This run uses the ASAP7 PDK with modified .lib files. The gates' delay, capacitance and power values were changed, so the results differ from those of the original ASAP7. The other PDK files (.lef, .gds, wire RC) are unchanged.

### src/rtl/cpu_pkg.sv
// Shared CPU definitions: PC update modes and the default reset vector.
package cpu_pkg;

    // PC update mode driven by cpu_control; codes 5..7 behave as Same.
    typedef enum logic [2:0] {
        PcNextSame = 3'd0,
        PcNextInc  = 3'd1,
        PcNextDec  = 3'd2,
        PcNextLoad = 3'd3,
        PcNextRel  = 3'd4
    } pc_next_e;

    // Default program counter value after reset.
    localparam logic [15:0] CPU_RESET_PC = 16'h0000;

endpackage

### src/rtl/cpu_fetch_sequencer_if.sv
// Control and bus signals of the fetch sequencer. The master side is
// cpu_control plus the system bus; the slave side is the sequencer.
interface cpu_fetch_sequencer_if #(
    parameter int ADDR_WIDTH = 16,
    parameter int DATA_WIDTH = 8,
    parameter int T_PER_M    = 4
);
    // Driven towards the sequencer
    logic [2:0]                  pc_next;
    logic [ADDR_WIDTH-1:0]       pc_load_value;
    logic [DATA_WIDTH-1:0]       pc_rel_offset;
    logic                        inst_load;
    logic                        halt;
    logic                        mem_ready;
    logic [DATA_WIDTH-1:0]       mem_data_in;

    // Produced by the sequencer
    logic [$clog2(T_PER_M)-1:0]  t_cycle;
    logic                        clk_phi;
    logic                        m_cycle_end;
    logic                        wait_state;
    logic [ADDR_WIDTH-1:0]       pc;
    logic [DATA_WIDTH-1:0]       instruction_register;
    logic                        inst_valid;

    modport master (
        output pc_next, pc_load_value, pc_rel_offset, inst_load, halt,
               mem_ready, mem_data_in,
        input  t_cycle, clk_phi, m_cycle_end, wait_state, pc,
               instruction_register, inst_valid
    );

    modport slave (
        input  pc_next, pc_load_value, pc_rel_offset, inst_load, halt,
               mem_ready, mem_data_in,
        output t_cycle, clk_phi, m_cycle_end, wait_state, pc,
               instruction_register, inst_valid
    );
endinterface

### src/rtl/cpu_tcycle_counter.sv
// T-cycle phase counter. Stretches the last T-cycle while the bus is not
// ready and flags the clock on which the M-cycle completes.
module cpu_tcycle_counter #(
    parameter int T_PER_M = 4
) (
    input  logic                        clk,
    input  logic                        reset,
    input  logic                        mem_ready,
    output logic [$clog2(T_PER_M)-1:0]  t_cycle,
    output logic                        clk_phi,
    output logic                        m_cycle_end,
    output logic                        wait_state
);
    localparam int T_W = $clog2(T_PER_M);
    localparam logic [T_W-1:0] T_LAST = T_W'(T_PER_M - 1);
    localparam logic [T_W-1:0] T_HALF = T_W'(T_PER_M / 2);

    logic [T_W-1:0] t_cycle_reg;
    logic [T_W-1:0] t_cycle_next;
    logic           last_t;

    assign last_t      = (t_cycle_reg == T_LAST);
    assign m_cycle_end = last_t && mem_ready;
    assign wait_state  = last_t && !mem_ready;
    assign clk_phi     = (t_cycle_reg < T_HALF);
    assign t_cycle     = t_cycle_reg;

    // Advance, wrap on a completed M-cycle, or hold on the last T-cycle.
    always_comb begin
        t_cycle_next = t_cycle_reg + T_W'(1);
        if (last_t) begin
            t_cycle_next = mem_ready ? '0 : t_cycle_reg;
        end
    end

    // Phase register; reset restarts the M-cycle.
    always_ff @(posedge clk) begin
        if (reset) begin
            t_cycle_reg <= '0;
        end else begin
            t_cycle_reg <= t_cycle_next;
        end
    end
endmodule

### src/rtl/cpu_fetch_sequencer.sv
// M-cycle sequencer with the PC and instruction register. PC and IR update
// only on the commit edge of a completed M-cycle, unless halted.
module cpu_fetch_sequencer
    import cpu_pkg::*;
#(
    parameter int                    ADDR_WIDTH = 16,
    parameter int                    DATA_WIDTH = 8,
    parameter int                    T_PER_M    = 4,
    parameter logic [ADDR_WIDTH-1:0] RESET_PC   = CPU_RESET_PC
) (
    input  logic                 clk,
    input  logic                 reset,
    cpu_fetch_sequencer_if.slave bus
);
    logic                        m_cycle_end;
    logic [$clog2(T_PER_M)-1:0]  t_cycle;
    logic                        clk_phi;
    logic                        wait_state;

    logic [ADDR_WIDTH-1:0]       pc_reg;
    logic [ADDR_WIDTH-1:0]       pc_value_next;
    logic [ADDR_WIDTH-1:0]       rel_ext;
    logic [DATA_WIDTH-1:0]       ir_reg;
    logic                        inst_valid_reg;

    cpu_tcycle_counter #(
        .T_PER_M (T_PER_M)
    ) u_tcycle (
        .clk         (clk),
        .reset       (reset),
        .mem_ready   (bus.mem_ready),
        .t_cycle     (t_cycle),
        .clk_phi     (clk_phi),
        .m_cycle_end (m_cycle_end),
        .wait_state  (wait_state)
    );

    // Sign-extend the relative offset to address width.
    assign rel_ext = {{(ADDR_WIDTH - DATA_WIDTH){bus.pc_rel_offset[DATA_WIDTH-1]}},
                      bus.pc_rel_offset};

    // Next-PC mux; all arithmetic wraps at the address width.
    always_comb begin
        pc_value_next = pc_reg;
        case (bus.pc_next)
            PcNextInc:  pc_value_next = pc_reg + ADDR_WIDTH'(1);
            PcNextDec:  pc_value_next = pc_reg - ADDR_WIDTH'(1);
            PcNextLoad: pc_value_next = bus.pc_load_value;
            PcNextRel:  pc_value_next = pc_reg + rel_ext;
            default:    pc_value_next = pc_reg;
        endcase
    end

    // PC / IR commit; reset wins over a pending commit.
    always_ff @(posedge clk) begin
        if (reset) begin
            pc_reg         <= RESET_PC;
            ir_reg         <= '0;
            inst_valid_reg <= 1'b0;
        end else if (m_cycle_end && !bus.halt) begin
            pc_reg <= pc_value_next;
            if (bus.inst_load) begin
                ir_reg         <= bus.mem_data_in;
                inst_valid_reg <= 1'b1;
            end
        end
    end

    assign bus.t_cycle              = t_cycle;
    assign bus.clk_phi              = clk_phi;
    assign bus.m_cycle_end          = m_cycle_end;
    assign bus.wait_state           = wait_state;
    assign bus.pc                   = pc_reg;
    assign bus.instruction_register = ir_reg;
    assign bus.inst_valid           = inst_valid_reg;
endmodule

### src/flat_wrapper.sv
// flat-port wrapper written by rule: the top's interface ports become plain ports
module cpu_fetch_sequencer_flat import cpu_pkg::*;
#(
    parameter int                    ADDR_WIDTH = 16,
    parameter int                    DATA_WIDTH = 8,
    parameter int                    T_PER_M    = 4,
    parameter logic [ADDR_WIDTH-1:0] RESET_PC   = CPU_RESET_PC
)
  (clk, reset, bus_pc_next, bus_pc_load_value, bus_pc_rel_offset, bus_inst_load, bus_halt, bus_mem_ready, bus_mem_data_in, bus_t_cycle, bus_clk_phi, bus_m_cycle_end, bus_wait_state, bus_pc, bus_instruction_register, bus_inst_valid);
  cpu_fetch_sequencer_if #(.ADDR_WIDTH(ADDR_WIDTH), .DATA_WIDTH(DATA_WIDTH), .T_PER_M(T_PER_M)) bus_i ();
  input  logic clk;
  input  logic reset;
  input wire logic [$bits(bus_i.pc_next)-1:0] bus_pc_next;
  input wire logic [$bits(bus_i.pc_load_value)-1:0] bus_pc_load_value;
  input wire logic [$bits(bus_i.pc_rel_offset)-1:0] bus_pc_rel_offset;
  input wire logic [$bits(bus_i.inst_load)-1:0] bus_inst_load;
  input wire logic [$bits(bus_i.halt)-1:0] bus_halt;
  input wire logic [$bits(bus_i.mem_ready)-1:0] bus_mem_ready;
  input wire logic [$bits(bus_i.mem_data_in)-1:0] bus_mem_data_in;
  output wire logic [$bits(bus_i.t_cycle)-1:0] bus_t_cycle;
  output wire logic [$bits(bus_i.clk_phi)-1:0] bus_clk_phi;
  output wire logic [$bits(bus_i.m_cycle_end)-1:0] bus_m_cycle_end;
  output wire logic [$bits(bus_i.wait_state)-1:0] bus_wait_state;
  output wire logic [$bits(bus_i.pc)-1:0] bus_pc;
  output wire logic [$bits(bus_i.instruction_register)-1:0] bus_instruction_register;
  output wire logic [$bits(bus_i.inst_valid)-1:0] bus_inst_valid;
  assign bus_i.pc_next = bus_pc_next;
  assign bus_i.pc_load_value = bus_pc_load_value;
  assign bus_i.pc_rel_offset = bus_pc_rel_offset;
  assign bus_i.inst_load = bus_inst_load;
  assign bus_i.halt = bus_halt;
  assign bus_i.mem_ready = bus_mem_ready;
  assign bus_i.mem_data_in = bus_mem_data_in;
  assign bus_t_cycle = bus_i.t_cycle;
  assign bus_clk_phi = bus_i.clk_phi;
  assign bus_m_cycle_end = bus_i.m_cycle_end;
  assign bus_wait_state = bus_i.wait_state;
  assign bus_pc = bus_i.pc;
  assign bus_instruction_register = bus_i.instruction_register;
  assign bus_inst_valid = bus_i.inst_valid;
  cpu_fetch_sequencer #(.ADDR_WIDTH(ADDR_WIDTH), .DATA_WIDTH(DATA_WIDTH), .T_PER_M(T_PER_M), .RESET_PC(RESET_PC)) u_core (.clk(clk), .reset(reset), .bus(bus_i));
endmodule
### config.mk
export PLATFORM = asap7
export DESIGN_NAME = cpu_fetch_sequencer_flat
export DESIGN_NICKNAME = d
export VERILOG_FILES = /design/src/rtl/cpu_pkg.sv /design/src/rtl/cpu_fetch_sequencer_if.sv /design/src/rtl/cpu_tcycle_counter.sv /design/src/rtl/cpu_fetch_sequencer.sv /design/src/flat_wrapper.sv
export SDC_FILE = /design/constraint.sdc
export NUM_CORES = 1
export LEC_CHECK = 0
export ABC_CLOCK_PERIOD_IN_PS = 430
export BC_NLDM_LIB_FILES = /design/modified/asap7sc7p5t_AO_RVT_FF_nldm_211120.lib /design/modified/asap7sc7p5t_INVBUF_RVT_FF_nldm_220122.lib /design/modified/asap7sc7p5t_OA_RVT_FF_nldm_211120.lib /design/modified/asap7sc7p5t_SIMPLE_RVT_FF_nldm_211120.lib /design/modified/asap7sc7p5t_SEQ_RVT_FF_nldm_220123.lib
export BUFFER_PORTS_ARGS = -buffer_cell BUFx2_ASAP7_75t_R
export CORE_MARGIN = 1
export CORE_UTILIZATION = 55
export CORNER = BC
export DETAILED_ROUTE_END_ITERATION = 7
export PLACE_DENSITY = 0.82
export RECOVER_POWER = 50
export SYNTH_ARGS = -nofsm -noshare
export SYNTH_HDL_FRONTEND = slang
export SYNTH_SLANG_ARGS = --single-unit
### constraint.sdc
# times in ps, capacitances in fF
create_clock -name clk -period 430 [get_ports clk]
set_input_delay 86 -clock clk [delete_from_list [all_inputs] [get_ports clk]]
set_output_delay 86 -clock clk [all_outputs]
set_load 1 [all_outputs]
### asap7_excerpts/config.mk
# Excerpt of asap7/config.mk
# The design's config.mk overrides what is set with ?=.
export DONT_USE_CELLS          = *x1p*_ASAP7* *xp*_ASAP7*
export DONT_USE_CELLS          += SDF* ICG*
export MIN_ROUTING_LAYER       ?= M2
export MIN_CLK_ROUTING_LAYER   ?= M4
export MAX_ROUTING_LAYER       ?= M7
### asap7_excerpts/tech.lef
# Excerpt of asap7/lef/asap7_tech_1x_201209.lef
LAYER M2
  TYPE ROUTING ;
  DIRECTION HORIZONTAL ;
  WIDTH 0.018 ;
  PITCH 0.045 0.036 ;
END M2
LAYER M3
  TYPE ROUTING ;
  DIRECTION VERTICAL ;
  PITCH 0.036 ;
  WIDTH 0.018 ;
END M3
LAYER M4
  TYPE ROUTING ;
  DIRECTION HORIZONTAL ;
  PITCH 0.048 ;
  WIDTH 0.024 ;
END M4
LAYER M5
  TYPE ROUTING ;
  DIRECTION VERTICAL ;
  PITCH 0.048 ;
  WIDTH 0.024 ;
END M5
LAYER M6
  TYPE ROUTING ;
  DIRECTION HORIZONTAL ;
  PITCH 0.064 ;
  WIDTH 0.032 ;
END M6
LAYER M7
  TYPE ROUTING ;
  DIRECTION VERTICAL ;
  PITCH 0.064 ;
  WIDTH 0.032 ;
  TYPE ROUTING ;
  DIRECTION VERTICAL ;
END M7
# Excerpt of asap7/lef/asap7sc7p5t_28_R_1x_220121a.lef
SITE asap7sc7p5t
  CLASS CORE ;
  SIZE 0.054 BY 0.270 ;
END asap7sc7p5t
### asap7_excerpts/setRC.tcl
# Excerpt of asap7/setRC.tcl
# kohm/um and fF/um, for estimates until the routed wires are extracted.
set_layer_rc -layer M2 -resistance 4.62311E-02 -capacitance 1.84542E-01
set_layer_rc -layer M3 -resistance 3.63251E-02 -capacitance 1.53955E-01
set_layer_rc -layer M4 -resistance 2.03083E-02 -capacitance 1.89434E-01
set_layer_rc -layer M5 -resistance 1.93005E-02 -capacitance 1.71593E-01
set_layer_rc -layer M6 -resistance 1.18619E-02 -capacitance 1.76146E-01
set_layer_rc -layer M7 -resistance 1.25311E-02 -capacitance 1.47030E-01
set_wire_rc -signal -resistance 3.23151E-02 -capacitance 1.73323E-01
set_wire_rc -clock -resistance 5.13971E-02 -capacitance 1.44549E-01
### asap7_excerpts/modified/cells.lib
/* modified .lib (not the original values) */
/* Excerpt of the modified library that the flow read. It holds, for a selection of cell families,
   the type with the most instances after synthesis (run 1). Some cells of the worst setup path
   after layout (run 1) are included. Delay tables are given for some arcs of that path, cut to the
   rows and columns near its slews and loads. Where several tables fit an arc's edges, the slowest
   sets its delay; tables that set no delay on this path are left out. The other tables are samples,
   cut to their first index points. Units and nominal conditions, the same in each file, are given
   once. Everything else is left out. */
/* /design/modified/asap7sc7p5t_AO_RVT_FF_nldm_211120.lib (modified) */
library (asap7sc7p5t_AO_RVT_FF_nldm_211120) {
  delay_model : table_lookup;
  capacitive_load_unit (1,ff);
  leakage_power_unit : "1pW";
  time_unit : "1ps";
  voltage_unit : "1V";
  nom_voltage : 0.77;
  lu_table_template (delay_template_7x7_x1) {
    variable_1 : input_net_transition;
    variable_2 : total_output_net_capacitance;
  }
  cell (AO21x1_ASAP7_75t_R) {
    area : 0.08748;
    leakage_power () {
      value : 37.7269;
    }
    pin (Y) {
      direction : output;
      function : "(A1 * A2) + (B)";
      timing () {
        related_pin : "A2";
        timing_sense : positive_unate;
        timing_type : combinational;
        cell_fall (delay_template_7x7_x1) {
          index_1 ("5, 10");
          index_2 ("0.72, 1.44, 2.88, 5.76");
          values ( \
            "13.5205, 15.6911, 19.4653, 26.3651", \
            "14.8948, 17.0571, 20.8193, 27.7271" \
          );
        }
      }
    }
    pin (A1) {
      direction : input;
      capacitance : 0.731609;
    }
    pin (A2) {
      direction : input;
      capacitance : 0.748324;
    }
    pin (B) {
      direction : input;
      capacitance : 0.748666;
    }
  }
}
/* /design/modified/asap7sc7p5t_INVBUF_RVT_FF_nldm_220122.lib (modified) */
library (asap7sc7p5t_INVBUF_RVT_FF_nldm_211120) {
  lu_table_template (delay_template_7x7_x1) {
    variable_1 : input_net_transition;
    variable_2 : total_output_net_capacitance;
  }
  cell (BUFx2_ASAP7_75t_R) {
    area : 0.0729;
    leakage_power () {
      value : 38.2706;
    }
    pin (Y) {
      direction : output;
      function : "A";
      timing () {
        related_pin : "A";
        timing_sense : positive_unate;
        timing_type : combinational;
        cell_rise (delay_template_7x7_x1) {
          index_1 ("5, 10");
          index_2 ("2.88, 5.76");
          values ( \
            "16.206, 20.5942", \
            "17.8496, 22.2405" \
          );
        }
      }
    }
    pin (A) {
      direction : input;
      capacitance : 0.565501;
    }
  }
  cell (INVx1_ASAP7_75t_R) {
    area : 0.04374;
    leakage_power () {
      value : 12.7203;
    }
    pin (Y) {
      direction : output;
      function : "!A";
    }
    pin (A) {
      direction : input;
      capacitance : 0.574321;
    }
  }
  cell (INVx2_ASAP7_75t_R) {
    area : 0.05832;
    pin (Y) {
      direction : output;
      function : "!A";
      timing () {
        related_pin : "A";
        timing_sense : negative_unate;
        timing_type : combinational;
        cell_fall (delay_template_7x7_x1) {
          index_1 ("10, 20");
          index_2 ("2.88, 5.76, 11.52");
          values ( \
            "10.3954, 15.0614, 24.1572", \
            "13.2916, 19.1039, 28.3639" \
          );
        }
      }
    }
    pin (A) {
      direction : input;
      capacitance : 1.10918;
    }
  }
}
/* /design/modified/asap7sc7p5t_OA_RVT_FF_nldm_211120.lib (modified) */
library (asap7sc7p5t_OA_RVT_FF_nldm_211120) {
  lu_table_template (delay_template_7x7_x1) {
    variable_1 : input_net_transition;
    variable_2 : total_output_net_capacitance;
  }
  power_lut_template (power_template_7x7_x1) {
    variable_1 : input_transition_time;
    variable_2 : total_output_net_capacitance;
  }
  cell (OA211x2_ASAP7_75t_R) {
    area : 0.11664;
    leakage_power () {
      value : 68.1194;
    }
    pin (Y) {
      direction : output;
      function : "(A1 * B * C) + (A2 * B * C)";
      internal_power () {
        related_pin : "C";
        when : "(!A1 * A2 * B)";
        rise_power (power_template_7x7_x1) {
          index_1 ("5, 10");
          index_2 ("1.44, 2.88");
          values ( \
            "0.251546, 0.258122", \
            "0.249213, 0.255566" \
          );
        }
      }
    }
    pin (A1) {
      direction : input;
      capacitance : 0.638576;
    }
    pin (A2) {
      direction : input;
      capacitance : 0.673094;
    }
    pin (B) {
      direction : input;
      capacitance : 0.51568;
    }
    pin (C) {
      direction : input;
      capacitance : 0.527768;
    }
  }
  cell (OA21x2_ASAP7_75t_R) {
    area : 0.10206;
    pin (Y) {
      direction : output;
      function : "(A1 * B) + (A2 * B)";
      timing () {
        related_pin : "A2";
        timing_sense : positive_unate;
        timing_type : combinational;
        cell_fall (delay_template_7x7_x1) {
          index_1 ("10, 20, 40");
          index_2 ("2.88, 5.76");
          values ( \
            "29.2179, 35.0269", \
            "33.4644, 39.2602", \
            "40.2217, 46.1578" \
          );
        }
      }
    }
    pin (A1) {
      direction : input;
      capacitance : 0.729661;
    }
    pin (A2) {
      direction : input;
      capacitance : 0.765218;
    }
    pin (B) {
      direction : input;
      capacitance : 0.750859;
    }
  }
}
/* /design/modified/asap7sc7p5t_SIMPLE_RVT_FF_nldm_211120.lib (modified) */
library (asap7sc7p5t_SIMPLE_RVT_FF_nldm_250407) {
  lu_table_template (delay_template_7x7) {
    variable_1 : input_net_transition;
    variable_2 : total_output_net_capacitance;
  }
  power_lut_template (power_template_7x7) {
    variable_1 : input_transition_time;
    variable_2 : total_output_net_capacitance;
  }
  cell (AND3x1_ASAP7_75t_R) {
    area : 0.08748;
    cell_leakage_power : 45.1376;
    leakage_power () {
      value : 45.1376;
    }
    pin (Y) {
      direction : output;
      function : "(A * B * C)";
      timing () {
        related_pin : "A";
        timing_sense : positive_unate;
        timing_type : combinational;
        cell_rise (delay_template_7x7) {
          index_1 ("5, 10, 20");
          index_2 ("0.72, 1.44, 2.88");
          values ( \
            "14.7516, 17.1492, 21.2431", \
            "15.9277, 18.3119, 22.3994", \
            "18.2589, 20.6556, 24.756" \
          );
        }
      }
    }
    pin (A) {
      direction : input;
      capacitance : 0.666388;
    }
    pin (B) {
      direction : input;
      capacitance : 0.624696;
    }
    pin (C) {
      direction : input;
      capacitance : 0.658325;
    }
  }
  cell (FAx1_ASAP7_75t_R) {
    area : 0.20412;
    pin (CON) {
      direction : output;
      function : "(!A * !B) + (!A * !CI) + (!B * !CI)";
      timing () {
        related_pin : "B";
        timing_sense : negative_unate;
        timing_type : combinational;
        when : "(A * !CI)";
        cell_fall (delay_template_7x7) {
          index_1 ("20, 40, 80");
          index_2 ("2.88, 5.76");
          values ( \
            "26.7924, 39.0345", \
            "33.0222, 45.4474", \
            "42.0182, 57.4574" \
          );
        }
      }
    }
    pin (SN) {
      direction : output;
      function : "(A * B * !CI) + (A * !B * CI) + (!A * B * CI) + (!A * !B * !CI)";
    }
    pin (A) {
      direction : input;
      capacitance : 2.6154;
    }
    pin (B) {
      direction : input;
      capacitance : 2.86973;
    }
    pin (CI) {
      direction : input;
      capacitance : 2.11365;
    }
  }
  cell (MAJx2_ASAP7_75t_R) {
    area : 0.13122;
    cell_leakage_power : 54.277;
    leakage_power () {
      value : 54.277;
    }
    pin (Y) {
      direction : output;
      function : "(A * B) + (A * C) + (B * C)";
    }
    pin (A) {
      direction : input;
      capacitance : 0.844914;
    }
    pin (B) {
      direction : input;
      capacitance : 1.6009;
    }
    pin (C) {
      direction : input;
      capacitance : 1.37864;
    }
  }
  cell (NAND2x1_ASAP7_75t_R) {
    area : 0.08748;
    cell_leakage_power : 56.2276;
    leakage_power () {
      value : 56.2276;
    }
    pin (Y) {
      direction : output;
      function : "(!A) + (!B)";
      timing () {
        related_pin : "B";
        timing_sense : negative_unate;
        timing_type : combinational;
        cell_rise (delay_template_7x7) {
          index_1 ("5, 10, 20");
          index_2 ("1.44, 2.88, 5.76");
          values ( \
            "12.3019, 18.1703, 29.5446", \
            "14.6763, 20.5575, 32.0117", \
            "19.0032, 25.5519, 37.0272" \
          );
        }
      }
      internal_power () {
        related_pin : "B";
        rise_power (power_template_7x7) {
          index_1 ("5, 10, 20");
          index_2 ("0.72, 1.44, 2.88");
          values ( \
            "0.233093, 0.254846, 0.274749", \
            "0.212594, 0.231467, 0.253419", \
            "0.205348, 0.216638, 0.231785" \
          );
        }
      }
    }
    pin (A) {
      direction : input;
      capacitance : 1.07898;
    }
    pin (B) {
      direction : input;
      capacitance : 1.08055;
    }
  }
  cell (NOR2x1_ASAP7_75t_R) {
    area : 0.08748;
    cell_leakage_power : 36.2396;
    leakage_power () {
      value : 36.2396;
    }
    pin (Y) {
      direction : output;
      function : "(!A * !B)";
      timing () {
        related_pin : "A";
        timing_sense : negative_unate;
        timing_type : combinational;
        cell_rise (delay_template_7x7) {
          index_1 ("5, 10, 20");
          index_2 ("0.72, 1.44, 2.88");
          values ( \
            "9.26698, 11.8471, 16.8934", \
            "10.9315, 13.594, 18.6655", \
            "13.076, 16.2504, 21.8857" \
          );
        }
      }
    }
    pin (A) {
      direction : input;
      capacitance : 1.02407;
    }
    pin (B) {
      direction : input;
      capacitance : 1.03794;
    }
  }
  cell (OR3x1_ASAP7_75t_R) {
    area : 0.08748;
    cell_leakage_power : 36.4034;
    leakage_power () {
      value : 36.4034;
    }
    pin (Y) {
      direction : output;
      function : "(A) + (B) + (C)";
    }
    pin (A) {
      direction : input;
      capacitance : 0.562178;
    }
    pin (B) {
      direction : input;
      capacitance : 0.527341;
    }
    pin (C) {
      direction : input;
      capacitance : 0.55579;
    }
  }
  cell (OR4x1_ASAP7_75t_R) {
    area : 0.10206;
    pin (Y) {
      direction : output;
      function : "(A) + (B) + (C) + (D)";
      timing () {
        related_pin : "C";
        timing_sense : positive_unate;
        timing_type : combinational;
        cell_fall (delay_template_7x7) {
          index_1 ("20, 40");
          index_2 ("1.44, 2.88");
          values ( \
            "29.3154, 33.837", \
            "32.2756, 36.8538" \
          );
        }
      }
    }
    pin (A) {
      direction : input;
      capacitance : 0.56496;
    }
    pin (B) {
      direction : input;
      capacitance : 0.527735;
    }
    pin (C) {
      direction : input;
      capacitance : 0.526607;
    }
    pin (D) {
      direction : input;
      capacitance : 0.542181;
    }
  }
  cell (XNOR2x2_ASAP7_75t_R) {
    area : 0.16038;
    cell_leakage_power : 97.25;
    leakage_power () {
      value : 97.25;
    }
    pin (Y) {
      direction : output;
      function : "(A * B) + (!A * !B)";
      timing () {
        related_pin : "A";
        timing_sense : non_unate;
        timing_type : combinational;
        cell_rise (delay_template_7x7) {
          index_1 ("5, 10");
          index_2 ("1.44, 2.88, 5.76");
          values ( \
            "32.1397, 35.6542, 41.9639", \
            "33.9306, 37.4534, 43.7568" \
          );
        }
      }
    }
    pin (A) {
      direction : input;
      capacitance : 1.04977;
    }
    pin (B) {
      direction : input;
      capacitance : 0.98391;
    }
  }
}
/* /design/modified/asap7sc7p5t_SEQ_RVT_FF_nldm_220123.lib (modified) */
library (asap7sc7p5t_SEQ_RVT_FF_nldm_220123) {
  lu_table_template (delay_template_7x7) {
    variable_1 : input_net_transition;
    variable_2 : total_output_net_capacitance;
  }
  power_lut_template (passive_power_template_7x1) {
    variable_1 : input_transition_time;
  }
  cell (DFFHQNx1_ASAP7_75t_R) {
    area : 0.2916;
    leakage_power () {
      value : 105.489;
    }
    pin (QN) {
      direction : output;
      function : "IQN";
      timing () {
        related_pin : "CLK";
        timing_sense : non_unate;
        timing_type : rising_edge;
        cell_rise (delay_template_7x7) {
          index_1 ("5, 10, 20");
          index_2 ("0.72, 1.44, 2.88");
          values ( \
            "36.7928, 40.424, 46.3609", \
            "38.5073, 42.095, 48.0387", \
            "41.302, 44.9353, 50.8711" \
          );
        }
      }
    }
    pin (CLK) {
      direction : input;
      capacitance : 0.53767;
      internal_power () {
        when : "(!D * !QN)";
        fall_power (passive_power_template_7x1) {
          index_1 ("5, 10, 20");
          values ( \
            "0.934321, 0.926779, 0.920067" \
          );
        }
      }
    }
    pin (D) {
      direction : input;
      capacitance : 0.639991;
    }
    ff (IQN,IQNN) {
      clocked_on : "CLK";
      next_state : "!D";
    }
  }
}
(results with the modified .lib)
# Word level (Yosys, flattened, before mapping)
# Cells that the tools add are included.
# W data, S select, Z words.
[word_totals]
out_inout_bits = 30
register_bits = 27
[op_classes]
order_cmp = 1
add_sub_neg = 4
reduce_logical = 8
n_eq_ne = 6
muxes = 3
[ops]
columns = ["cell", "n"]
rows = [
  ["$pmux W16 S4", 1],
  ["$add A16 B1 Y16 const B", 1],
  ["$add A16 B16 Y16", 1],
  ["$sub A16 B1 Y16 const B", 1],
  ["$eq A3 B2 Y1 const B", 2],
  ["$mux W2", 2],
  ["$reduce_and A2 Y1", 2],
  ["$reduce_bool A4 Y1", 1],
  ["$eq A3 B1 Y1 const B", 1],
  ["$eq A3 B3 Y1 const B", 1],
  ["$logic_and A1 B1 Y1", 3],
  ["$add A2 B1 Y2 const B", 1],
  ["$eq A2 B2 Y1 const B", 1],
  ["$logic_not A1 Y1", 2],
  ["$lt A2 B2 Y1 const B", 1],
  ["$ne A2 B2 Y1 const B", 1],
]

# Depth between registers and ports, before layout
# Gate-level depths: netlist (run 1).
[logic_depth]
word_depth = 4
depth_mapped = 14
ltp_nobuf = 11

# Cells and area by module
# From an unflattened synthesis (run 1), not the netlist that was laid out.
[unflattened]
cells_unflattened = 325
area_unflattened_um2 = 37.835
[by_module_without_submodules]
columns = ["mod", "area_each_um2", "n_inst", "cells_per_inst"]
rows = [
  ["cpu_fetch_sequencer", 36.421, 1, 313],
  ["cpu_tcycle_counter", 1.414, 1, 12],
]

# Worst setup path before layout (run 1)
# OpenSTA, ideal clock, no wires.
[synth_path]
kind = "in2reg"
startpoint = "input port bus_pc_next[1]"
endpoint = "register u_core.pc_reg[12], in the netlist u_core.bus.pc[12]"
t_arrival_ps = 385.1
stages = 14
path_slack_ps = 29.5
setup_ps = 15.4
n_path_buf = 3
cell_sequence = "BUFx6f -> INVx2 -> OR3x1 -> BUFx6f -> BUFx3 -> NAND2x1 -> FAx1 -> AO21x1 -> AO21x1 -> NAND2x1 -> AOI21x1 -> OA21x2 -> OA221x2 -> AOI211x1"
[synth_via]
elab_chain_cells = 3
[synth_rtl]
columns = ["element", "line", "source"]
rows = [
  ["start, declared", "flat_wrapper.sv:13", "input wire logic [$bits(bus_i.pc_next)-1:0] bus_pc_next;"],
  ["$eq A3 B1 Y1, or another cell as far along", "cpu_fetch_sequencer.sv:45", "case (bus.pc_next)"],
  ["$reduce_bool A4 Y1 (no line)", "--", ""],
  ["$reduce_and A2 Y1 (no line)", "--", ""],
  ["end signal, assigned", "cpu_fetch_sequencer.sv:61", "pc_reg <= pc_value_next;"],
  ["end, declared", "cpu_fetch_sequencer.sv:20", "logic [ADDR_WIDTH-1:0] pc_reg;"],
]
# Several ways; a longest one is shown, not always the timed one.
# A chain may end at the register's enable or synchronous reset.

# Worst setup path after layout (run 1)
[layout_path]
startpoint = "input port bus_pc_next[2]"
endpoint = "register u_core.pc_reg[12], in the netlist u_core.bus.pc[12]"
# Same word-level chain as after synthesis.

# The excerpt's cells in the synthesized netlist (run 1)
[synth_cell_usage]
columns = ["cell", "n", "total_area_um2"]
rows = [
  ["INVx1", 49, 2.143],
  ["DFFHQNx1", 27, 7.873],
  ["NAND2x1", 27, 2.362],
  ["BUFx2", 24, 1.750],
  ["OA211x2", 23, 2.683],
  ["AO21x1", 22, 1.925],
  ["OR3x1", 21, 1.837],
  ["AND3x1", 19, 1.662],
  ["OR4x1", 17, 1.735],
  ["OA21x2", 13, 1.327],
  ["XNOR2x2", 12, 1.925],
  ["NOR2x1", 11, 0.962],
  ["MAJx2", 3, 0.394],
  ["INVx2", 2, 0.117],
  ["FAx1", 1, 0.204],
  ["types not in the excerpt (20)", 63, 8.223],
  ["total", 334, 37.121],
]

# Cell delays on the worst setup path of the routed design (run 1)
# With extracted wires. A load is pins plus wire; the timer also models wire resistance, so a delay can differ from the table's value at that load.
[layout_path_start]
kind = "in2reg"
port_arrival_ps = 86.0
[layout_arcs]
columns = ["cell", "arc", "edges", "wire_delay_in_ps", "input_slew_ps", "fanout", "load_fF", "arc_delay_ps", "out_arrival_ps"]
rows = [
  ["BUFx2", "A -> Y", "rise -> rise", 0.1, 0.2, 5, 4.46, 16.7, 102.7],
  ["INVx2", "A -> Y", "rise -> fall", 0.8, 18.3, 9, 6.25, 19.0, 122.5],
  ["OR4x1", "C -> Y", "fall -> fall", 0.3, 26.2, 3, 2.48, 33.4, 156.2],
  ["NAND2x1", "A -> Y", "fall -> rise", 0.3, 18.8, 1, 3.06, 27.7, 184.2],
  ["FAx1", "B -> CON", "rise -> fall", 0.4, 37.4, 3, 3.29, 33.9, 218.5],
  ["AO21x1", "B -> Y", "fall -> fall", 0.1, 45.2, 1, 0.86, 22.5, 241.1],
  ["AO21x1", "A2 -> Y", "fall -> fall", 0.1, 8.5, 2, 2.06, 18.2, 259.4],
  ["NAND2x1", "B -> Y", "fall -> rise", 0.2, 14.0, 2, 2.61, 21.4, 280.9],
  ["AOI21x1", "A1 -> Y", "rise -> fall", 0.1, 33.8, 3, 2.82, 17.7, 298.7],
  ["OA21x2", "A2 -> Y", "fall -> fall", 0.3, 22.8, 2, 3.04, 34.6, 333.7],
  ["OA221x2", "A2 -> Y", "fall -> fall", 0.2, 17.5, 1, 1.33, 42.1, 376.0],
  ["AOI211x1", "B -> Y", "fall -> rise", 0.1, 15.0, 1, 0.89, 12.1, 388.3],
]
[layout_capture]
t_arrival_ps = 388.4
t_required_ps = 460.1
path_slack_ps = 71.7

(results with the modified .lib)
==> results.md, run 1 <==
- Count of pins over their slew limit: 0
- Post-DP HPWL: a little over 600 um
- PnR Total Power: around 240 uW
- Post-Synthesis Mean Instance Area: 0.111 um^2
- Setup TNS: 0 ps
- Biggest area contributors in the synthesized netlist: DFFHQNx1 (21%), OA211x2 (7.2%), NAND2x1 (6.4%), INVx1 (5.8%), AO21x1 (5.2%)
- Number of design-rule violations left by the first detailed-router iteration: 80
- Initial cell density of the core: between 50% and 60%
- Main synth FF type: DFFHQNx1
- Die Outline Area: 104 um^2
- Class of the tightest hold or removal check: register to register
- Clk slew on worst S/H paths: 41 ps
- RSZ-0062 raised after global routing: no
- First-pass GRT wire length: 1260 um
- Worst-case clock skew: 4.66 ps
- Post-detailed-route count of antenna-violating nets: 0
- Gates resized, CTS repair: 0
- First-pass iteration count of the detailed router: 3
- Total length of routed M3 wires: 365 um
- Post-synthesis async set-or-reset flop share: 0%
- Type of origin of the critical path: primary input
- Count of unique library cells instantiated by Yosys: 35
- Routed length on M2: about 290 um
- Max FFs per register: 16
- Routed len/inst: 1.77 um
- Height of the die: 10.2 um
- Post-CTS setup buffers: 0
- Tmin final: 358 ps
- Cell area after synthesis: between 30 and 40 um^2
- Number of inserted diodes: 0
- Highest ir drop seen on vdd: 1640 uV
- M4 Wirelength: 100 um
- Leading post-synthesis cells by instance count: INVx1 (49), DFFHQNx1 (27), NAND2x1 (27)
- I/O pin total: 70
- Row cnt: 30
- Max Root-Sink Buffers: 2
- Number of filler cells placed in the layout: 386
- Routed wire length: between 700 and 800 um
- Post-route design area: 42.4 um^2
- Tightest Pin Transition: 143 ps
- Cell area power density: 5750 mW/mm^2
- Leakage: 16.6 nW
- Total track usage: ~9.3%
- Number of maximum-capacitance violations: 0
- Area growth syn-to-layout: 14.3%
- Setup slack after placement: between 20 and 25 ps
- Inserted Clock Buffers: 3
- Final period utilization: 83.3%
- Placed Cells: 441
- Gate count of the mapped netlist: between 300 and 400
- Via count of the first global-routing pass: 2867
- Count of H-tree levels built during CTS: 1
- Count of state elements after synthesis: 27
- Via-to-Cell Ratio: 7.06
- CP endpoint kind: register
- Chip Width: 10.2 um
- Most numerous cell in the Yosys netlist: INVx1
- Final worst slack: 71.7 ps
- Status: completed
- Cell Area, Placed: 42.1 um^2
- Final setup vio count: 0
- Area of the core region: 66.0 um^2
- Total number of nets in the final design: 427
- Synthesized Nets: 375
- Post-synthesis sequential area ratio: 21.2%
- Routability congestion estimate: 0.557
- Total DRC errors in the routed layout: 0
- Worst EP arrival: 388 ps
- Top achievable clock speed: 2790 MHz
- Fraction of final layout cells with drive strength greater than 1: 39.2%
- Final count of hold timing violations: 0
- CP required: 460 ps
- Crit Path Max Fanout: 9
- CTS sink count: 27
- CTS tree: done
- Pin count of the biggest net entering global routing: 23
- Headroom to the max-slew limit: 55.4%
- Clock Latency Late Sink: 44 ps
- Post-CTS Hold Buffers: 0
- GRT Residual Overflow: 0
- Share of the synthesized area in the top cell type: 21.2%
- Non-filler cells in the finished layout: between 400 and 500
- Cell at the root of the clock tree: BUFx2
- Warnings, synthesis: 1
- Via total after detailed routing: 3143
- Crit Path Class: primary input to register
- Library cell occupying the most area in the post-synthesis netlist: DFFHQNx1
- Count of input and output buffers: between 60 and 70
[layer usage]
metal  global-route usage (%)  up-vias  share of wire, %
M4                       2.16       37                13
M6                          0        0                 0
M7                          0        -                 0
M3                       18.4      212                46
M2                       21.3     1637                37
M1                          -     1257                 -
M5                       3.29        0               4.2
[power breakdown]
group,internal [mW],switching (mW),leakage (nW)
clock,0.0197,0.0334,0.0892
combinational,0.0389,0.0265,13.4
sequential,0.124,0.00228,3.11
total,0.182,0.0621,16.6
[placed cells by master, fill, tap and decap left out, drive strengths merged, types with 7 or more instances in the layout]
cell / count
OR3: 21
AOI211: 7
AND2: 10
AO21: 22
OR4: 17
DFFHQN: 27
OA211: 23
BUF: 80
AOI21: 8
INV: 52
NOR2: 11
XNOR2: 14
NAND2: 27
AND3: 19
OA21: 13
[worst paths after layout]
| kind | from | end | slack [ps] | depth (start not counted) |
|---|---|---|---|---|
| worst min register to register | u_core.bus.inst_valid | u_core.bus.inst_valid | 43 | 1 |
| worst min-delay path | u_core.bus.inst_valid | u_core.bus.inst_valid | 43 | 1 |
| worst max-delay path | bus_pc_next[2] | u_core.bus.pc[12] | 72 | 12 |
| worst max register to register | u_core.bus.pc[0] | u_core.bus.pc[10] | 125 | 9 |
[critical path: stages]
cell      delay (ps)
BUFx2             17
INVx2             19
OR4x1             33
NAND2x1           28
FAx1              34
AO21x1            22
AO21x1            18
NAND2x1           21
AOI21x1           18
OA21x2            35
OA221x2           42
AOI211x1          12
[per-stage QoR]
step / hold WS [ps] / util, %
floorplan: 38.6 / -
global placement: 39.5 / 63.8
detailed placement: 40.0 / 63.8
CTS: 43.1 / 64.3
global route: 44.2 / 64.3
finish: 42.8 / 64.3
[cells by family after synthesis]
group,share of synthesized area (%)
compound gates,29.0
xor+xnor,6.13
fa+ha+maj,1.61
buf+inv,12.8
flops,21.2
simple gates,29.3
[final cells by class]
class	count	area (um^2)	area share (%)
flip-flops and latches	27	7.87	18.6
multi-input cells	226	24.5	57.7
clock inverters	1	0.102	0.240
repair buffers	77	5.73	13.5
well taps	60	1.75	4.12
inverters	51	2.26	5.32
clock buffers	3	0.219	0.515
Power figures use the tool's default switching activity.
==> run 2: changes to the inputs <==
Settings changed: ABC_CLOCK_PERIOD_IN_PS 430 to 300, CORE_UTILIZATION 55 to 50, PLACE_DENSITY 0.82 to 0.79.
Clock period 430 ps to 300 ps, I/O delays scaled along.
(results with the modified .lib)
==> run 2 against run 1 <==
Net effect: cell count grew 12%; combinational power increased by 79%; die area is 8.0% higher; total power grew 53%; largest cell class unchanged; highest routed layer unchanged; clock power up 44%; routed wire length grew 4.3%; via count is 3.9% higher; critical path type unchanged.
==> results.md, run 2 (same netlist as run 1, synthesis figures left out) <==
- Status: completed
- Worst-case clock skew: 4.48 ps (-0.176 ps)
- CP Buf/Inv Count: 4 (+2)
- Pin count of the biggest net entering global routing: 20 (-13%)
- Clock Power Share: 20.5% (-1.2 points)
- I/O pin total: 70 (unchanged)
- Critical Path, Cell by Cell: BUFx2, INVx3, OR3x1, BUFx6f, BUFx6f, AND2x2, AO21x1, AO32x1, OA22x2, OA211x2, XNOR2x1, OA21x2
- Count of pins over their slew limit: 0 (unchanged)
- Leading cell type in the layout, fill and taps excluded: BUFx2
- CP required: 332 ps (-128 ps)
- Routed len/inst: 1.65 um (-6.6%)
- CP endpoint kind: register
- Initial cell density of the core: 51.7% (-4.6 points)
- Crit-path most repeated cell: BUFx6f
- Number of maximum-capacitance violations: 0 (unchanged)
- Reg2reg end: u_core.bus.pc[12]
- Final period utilization: 97.9%
- Routability congestion estimate: 0.594 (+6.6%)
- Inserted Clock Buffers: 3 (unchanged)
- Type of origin of the critical path: primary input
- Post-CTS Hold Buffers: 0 (unchanged)
- Fraction of final layout cells with drive strength greater than 1: 47.1% (+7.9 points)
- CTS sink count: 27 (unchanged)
- Max Root-Sink Buffers: 2 (unchanged)
- Area of the core region: 71.9 um^2 (+8.8%)
- Total DRC errors in the routed layout: 0 (unchanged)
- Max FFs per register: 16 (unchanged)
- Height of the die: 10.6 um (+3.9%)
- Worst EP arrival: 326 ps (-62 ps)
- Routed length on M2: 314 um (+9.0%)
- Switching component of the power: 91.3 uW (+47%)
- First-pass iteration count of the detailed router: 4 (+1)
- Die Outline Area: 113 um^2 (+8.0%)
- Final count of hold timing violations: 0 (unchanged)
- Leakage: 19.8 nW (+19%)
- Count of H-tree levels built during CTS: 1 (unchanged)
- Placed Cells: 489 (+11%)
- First-pass GRT wire length: 1330 um (+5.2%)
- CTS tree: done
- Via-to-Cell Ratio: 6.57 (-7.0%)
- Leading cell types in the layout, fill and taps excluded: BUFx2 (72), INVx1 (49), BUFx3 (49), NAND2x1 (26), DFFHQNx1 (26)
- Final setup vio count: 0 (unchanged)
- Clk slew on worst S/H paths: 42 ps (about the same)
- Number of design-rule violations left by the first detailed-router iteration: 119 (+49%)
- Chip Width: 10.6 um (+3.9%)
- Sw Ratio: 24.5% (-0.95 points)
- Delay-heaviest family, CP: compound AO/OA/AOI/OAI gates
- Instance count on the critical path: 12 (unchanged)
- Headroom to the max-slew limit: 66.6% (+11 points)
- HP Start: reset
- Non-filler cells in the finished layout: 497 (+12%)
- Area growth syn-to-layout: 29.1%
- Top achievable clock speed: 3400 MHz
- Util after Layout: 66.7% (+2.4 points)
- Critical-path cell with the highest stage delay: OA211x2
- R2R cell count: 9 (unchanged)
- Clock Latency Late Sink: 43 ps (about the same)
- Launch point of the worst path: bus_pc_next[1]
- Cell area power density: 7790 mW/mm^2 (+35%)
- Tmin final: 294 ps
- Via total after detailed routing: 3265 (+3.9%)
- Post-detailed-route count of antenna-violating nets: 0 (unchanged)
- Tightest Pin Transition: 107 ps (-35.7 ps)
- Setup TNS: 0 ps (unchanged)
- Row cnt: 31 (+3.3%)
- Portion of total power attributed to sequential cells: 48.3% (-3.2 points)
- Total length of routed M3 wires: 393 um (+7.7%)
- Crit Path Max Fanout: 13 (+4)
- Worst setup path end: u_core.bus.pc[14]
- Number of inserted diodes: 0 (unchanged)
- Post-DP HPWL: 680 um (+10%)
- GRT Residual Overflow: 0 (unchanged)
- Routed wire length: 821 um (+4.3%)
- M4 Wirelength: 81 um (-19%)
- Total track usage: 8.89% (-0.41 points)
- Count of input and output buffers: 69 (unchanged)
- Number of filler cells placed in the layout: 423 (+9.6%)
- Design internal power: 282 uW (+55%)
- Via count of the first global-routing pass: 3098 (+8.1%)
- Total number of nets in the final design: 477 (+12%)
- Crit Path Class: primary input to register
- Worst r2r src: u_core.bus.pc[0]
- Worst stage delay on the critical path: 39 ps (-3 ps)
- Cell at the root of the clock tree: BUFx2
- Highest ir drop seen on vdd: 2740 uV (+67%)
- Part of the power in combinational logic: 31.2% (+4.5 points)
- Class of the tightest hold or removal check: primary input to register
- Register-to-Register Setup Slack: 13 ps (-112 ps)
==> run 2: cell types whose count changed in the layout (fill, tap and decap cells not counted), moves of 2 or more <==
cell / before / now
INVx2: 2 / 0
BUFx3: 8 / 49
BUFx6f: 0 / 8
INVx3: 0 / 2
==> run 2: worst min-delay path by stage <==
stage / endpoint / slack, ps / cells past startpoint
3_3_place_gp: u_core.bus.inst_valid / 40 / 1
5_1_grt: u_core.bus.inst_valid / 37 / 2
4_1_cts: u_core.bus.inst_valid / 38 / 2
2_1_floorplan: u_core.bus.inst_valid / 39 / 1
3_5_place_dp: u_core.bus.inst_valid / 41 / 1
6_report: u_core.bus.inst_valid / 39 / 2
==> run 2: final cells by class <==
cell class | count | area (um^2) | share of cell area [%]
multi-input combinational | 226 | 24.6 | 51.4
timing repair buffer | 127 | 10.7 | 22.4
sequential | 27 | 7.89 | 16.5
inverter | 51 | 2.29 | 4.78
tap | 62 | 1.81 | 3.77
clock inverter | 1 | 0.321 | 0.670
clock buffer | 3 | 0.219 | 0.456
==> run 2: power groups by stage <==
stage	Combinational (mW)	Clock (mW)	Sequential, mW
floorplan	0.0740	0	0.185
global placement	0.112	0	0.187
detailed placement	0.113	0	0.187
CTS	0.113	0.0773	0.180
global route	0.120	0.0814	0.181
finish	0.117	0.0764	0.180
==> run 2: repair_timing <==
action                                  in CTS  in global routing
setup buffers                                0                  4
resized for setup                            0                  7
endpoints found under the setup margin       0                  1
==> run 2: per-layer routing <==
metal / global-route usage [%] / vias up / part of all wire, %
M2: 19.8 / 1699 / 38
M4: 2.21 / 36 / 9.9
M1: - / 1356 / -
M7: 0 / - / 0
M3: 18.2 / 174 / 48
M5: 2.76 / 0 / 3.8
M6: 0 / 0 / 0
==> run 2: worst reg2reg max path: stages, from the launching register on <==
cell and delay (ps):
DFFHQNx2 67, NOR2x2 20, FAx1 26, AO21x1 22
AO21x1 18, NAND2x1 22, AOI21x1 17, OA21x2 32
OA221x2 40, AOI211x1 11
==> run 2: stage by stage <==
stage / setup slack [ps] / cell area (um^2) / hold slack (ps) / total power, mW
2_1_floorplan: -48.8 / 37.6 / 38.6 / 0.259
3_3_place_gp: -43.7 / 46.8 / 39.7 / 0.299
3_5_place_dp: -46.5 / 46.8 / 41.1 / 0.300
4_1_cts: 2.46 / 47.3 / 38.3 / 0.371
5_1_grt: -0.853 / 47.9 / 36.9 / 0.382
6_report: 6.17 / 47.9 / 38.7 / 0.373
==> run 3: changes to the inputs <==
Settings changed: CELL_PAD_IN_SITES_DETAIL_PLACEMENT set to 0, CELL_PAD_IN_SITES_GLOBAL_PLACEMENT set to 1, CORE_UTILIZATION 50 to 38, PLACE_DENSITY 0.79 to not set, PLACE_DENSITY_LB_ADDON set to 0.1.
(results with the modified .lib)
==> run 3 against run 2 <==
Net effect: cell count grew 2.2%; critical path depth grew 1; sequential share of layout area is essentially flat; die area grew 25%; global-route usage shrank 1.2 points; first-iteration DRC count shrank 51%; register-to-register slack lost 3 ps; combinational power is essentially flat; largest power group unchanged; maximum frequency is essentially flat; via count shrank 0.83%; highest routed layer unchanged; clock skew grew 0.29 ps.
==> results.md, run 3 (same netlist as run 1, synthesis figures left out) <==
- CP required: 342 ps (+10 ps)
- Routed wire length: 882 um (+7.4%)
- Critical-path cell with the highest stage delay: OA211x2
- Worst stage delay on the critical path: 38 ps (about the same)
- Sw Ratio: 25.1% (+0.64 points)
- Type of origin of the critical path: primary input
- Die Outline Area: 141 um^2 (+25%)
- Cell area power density: 7800 mW/mm^2 (+0.12%)
- Routed length on M2: 380 um (+21%)
- Cell at the root of the clock tree: BUFx2
- Highest ir drop seen on vdd: 2400 uV (-13%)
- R2R cell count: 9 (unchanged)
- Number of inserted diodes: 0 (unchanged)
- Tightest Pin Transition: 106 ps (-0.853 ps)
- Max FFs per register: 16 (unchanged)
- Chip Width: 11.9 um (+12%)
- Final period utilization: 97.9% (about the same)
- Reg2reg end: u_core.bus.pc[10]
- Post-detailed-route count of antenna-violating nets: 0 (unchanged)
- PnR Total Power: 373 uW (about the same)
- Register Area: 7.89 um^2 (unchanged)
- Area of the core region: 95.5 um^2 (+33%)
- Via total after detailed routing: 3238 (-0.83%)
- Number of design-rule violations left by the first detailed-router iteration: 58 (-51%)
- Height of the die: 11.9 um (+12%)
- Worst-case clock skew: 4.77 ps (+0.285 ps)
- Count of H-tree levels built during CTS: 1 (unchanged)
- Area used by multi-input combinational logic: 24.7 um^2 (about the same)
- Initial cell density of the core: 38.9% (-13 points)
- Worst Hold Endpoint: u_core.bus.pc[7]
- Worst EP arrival: 336 ps (+10 ps)
- Total track usage: 7.67% (-1.2 points)
- Clock Latency Late Sink: 44 ps (about the same)
- CP endpoint kind: register
- Via count of the first global-routing pass: 3113 (+0.48%)
- Setup TNS: 0 ps (unchanged)
- WHS Path Cells: 3 (+1)
- M4 Wirelength: 83 um (+2.5%)
- Design internal power: 279 uW (-0.95%)
- Critical Path, Cell by Cell: BUFx2, INVx3, OR3x2, BUFx6f, BUFx3, AND3x1, OR4x1, AO22x2, OAI21x1, BUFx6f, AOI21x1, OR4x1, OA211x2
- Number of filler cells placed in the layout: 562 (+33%)
- Leakage: 19.6 nW (-0.58%)
- Final count of hold timing violations: 0 (unchanged)
- Total number of nets in the final design: 478 (+0.21%)
- Clock Power Share: 20.9% (+0.4 points)
- Register-to-Register Setup Slack: 10 ps (-3 ps)
- Setup slack after placement: -50.3 ps (-3.83 ps)
- Count of input and output buffers: 69 (unchanged)
- Inserted Clock Buffers: 3 (unchanged)
- Max Root-Sink Buffers: 2 (unchanged)
- Via-to-Cell Ratio: 6.37 (-3.0%)
- Worst r2r src: u_core.bus.pc[0]
- Headroom to the max-slew limit: 66.9% (+0.27 points)
- Switching component of the power: 93.6 uW (+2.5%)
- Crit Path Max Fanout: 6 (-7)
- Portion of total power attributed to sequential cells: 48.4% (about the same)
- Highest routed metal layer: M5
- Clk slew on worst S/H paths: 41 ps (about the same)
- First-pass GRT wire length: 1420 um (+6.7%)
- Crit Path Class: primary input to register
- CTS tree: done
- Post-CTS Hold Buffers: 0 (unchanged)
- Routed len/inst: 1.74 um (+5.1%)
- First-pass iteration count of the detailed router: 4 (unchanged)
- HP Start: bus_pc_load_value[7]
- Number of maximum-capacitance violations: 0 (unchanged)
- Leading cell type in the layout, fill and taps excluded: BUFx2
- Area growth syn-to-layout: 28.8%
- Post-DP HPWL: 712 um (+4.8%)
- Row cnt: 36 (+16%)
- RSZ-0062 raised after global routing: no
- Total DRC errors in the routed layout: 0 (unchanged)
- Top achievable clock speed: 3400 MHz (about the same)
- Count of pins over their slew limit: 0 (unchanged)
- GRT Residual Overflow: 0 (unchanged)
- Pin count of the biggest net entering global routing: 18 (-10%)
- Final worst slack: 6.18 ps (+0.00791 ps)
- Status: completed
- Final setup vio count: 0 (unchanged)
- Fraction of final layout cells with drive strength greater than 1: 47.5% (+0.35 points)
- Part of the power in combinational logic: 30.7% (-0.5 points)
- Leading cell types in the layout, fill and taps excluded: BUFx2 (74), BUFx3 (50), INVx1 (49), NAND2x1 (26), DFFHQNx1 (26)
- Class of the tightest hold or removal check: primary input to register
- I/O pin total: 70 (unchanged)
- Routability congestion estimate: 0.542 (-8.7%)
- Tmin final: 294 ps (-0.00791 ps)
- Total length of routed M3 wires: 383 um (-2.5%)
- CTS sink count: 27 (unchanged)
[run 3: worst max-delay path, delay by kind of cell]
family                 cells  cell delay, ps
AOI/OAI and AO/OA          4              94
buffers and inverters      5              83
and+or+nand+nor            4              95
[run 3: cell type report]
| cell class | count | area share [%] |
|---|---|---|
| multi-input cells | 226 | 51.6 |
| repair buffers | 128 | 22.1 |
| flip-flops and latches | 27 | 16.5 |
| inverters | 51 | 4.76 |
| well taps | 72 | 4.39 |
| clock buffers | 3 | 0.457 |
| clock inverters | 1 | 0.213 |
[run 3: what timing repair did]
action	CTS	global route
setup buffers	0	3
gates cloned	0	0
pin swaps	1	5
resized for setup	2	2
endpoints found under the setup margin	1	2
[run 3: power by group through the flow]
stage	Combinational (mW)	Clock, mW	Sequential [mW]
3_5_place_dp	0.113	0	0.187
3_3_place_gp	0.113	0	0.187
4_1_cts	0.114	0.0782	0.180
2_1_floorplan	0.0740	0	0.185
5_1_grt	0.118	0.0817	0.181
6_report	0.114	0.0780	0.180
[run 3: how the worst max path moves through the flow]
stage	startpoint	end	slack, ps	cells after the start
2_1_floorplan	bus_pc_next[1]	u_core.bus.pc[10]	-49	14
3_3_place_gp	bus_pc_next[1]	u_core.bus.pc[15]	-49	13
3_5_place_dp	bus_pc_next[1]	u_core.bus.pc[15]	-50	13
4_1_cts	bus_pc_next[2]	u_core.bus.pc[12]	2	12
5_1_grt	bus_pc_next[1]	u_core.bus.pc[15]	0.4	13
6_report	bus_pc_next[1]	u_core.bus.pc[15]	6	13
[run 3: layer usage]
layer,GRT usage [%],vias to the layer above
M7,0,-
M6,0,0
M5,2.16,0
M4,2.08,32
M3,14.5,138
M2,18.7,1711
M1,-,1357
[run 3: metrics by stage]
step	instance area, um^2	utilization (%)	std cells	hold slack (ps)
floorplan	37.6	-	334	38.6
global placement	47.2	49.4	501	39.4
detailed placement	47.2	49.4	501	39.8
CTS	47.5	49.8	505	38.6
global route	47.8	50.0	508	38.2
finish	47.8	50.0	508	38.4
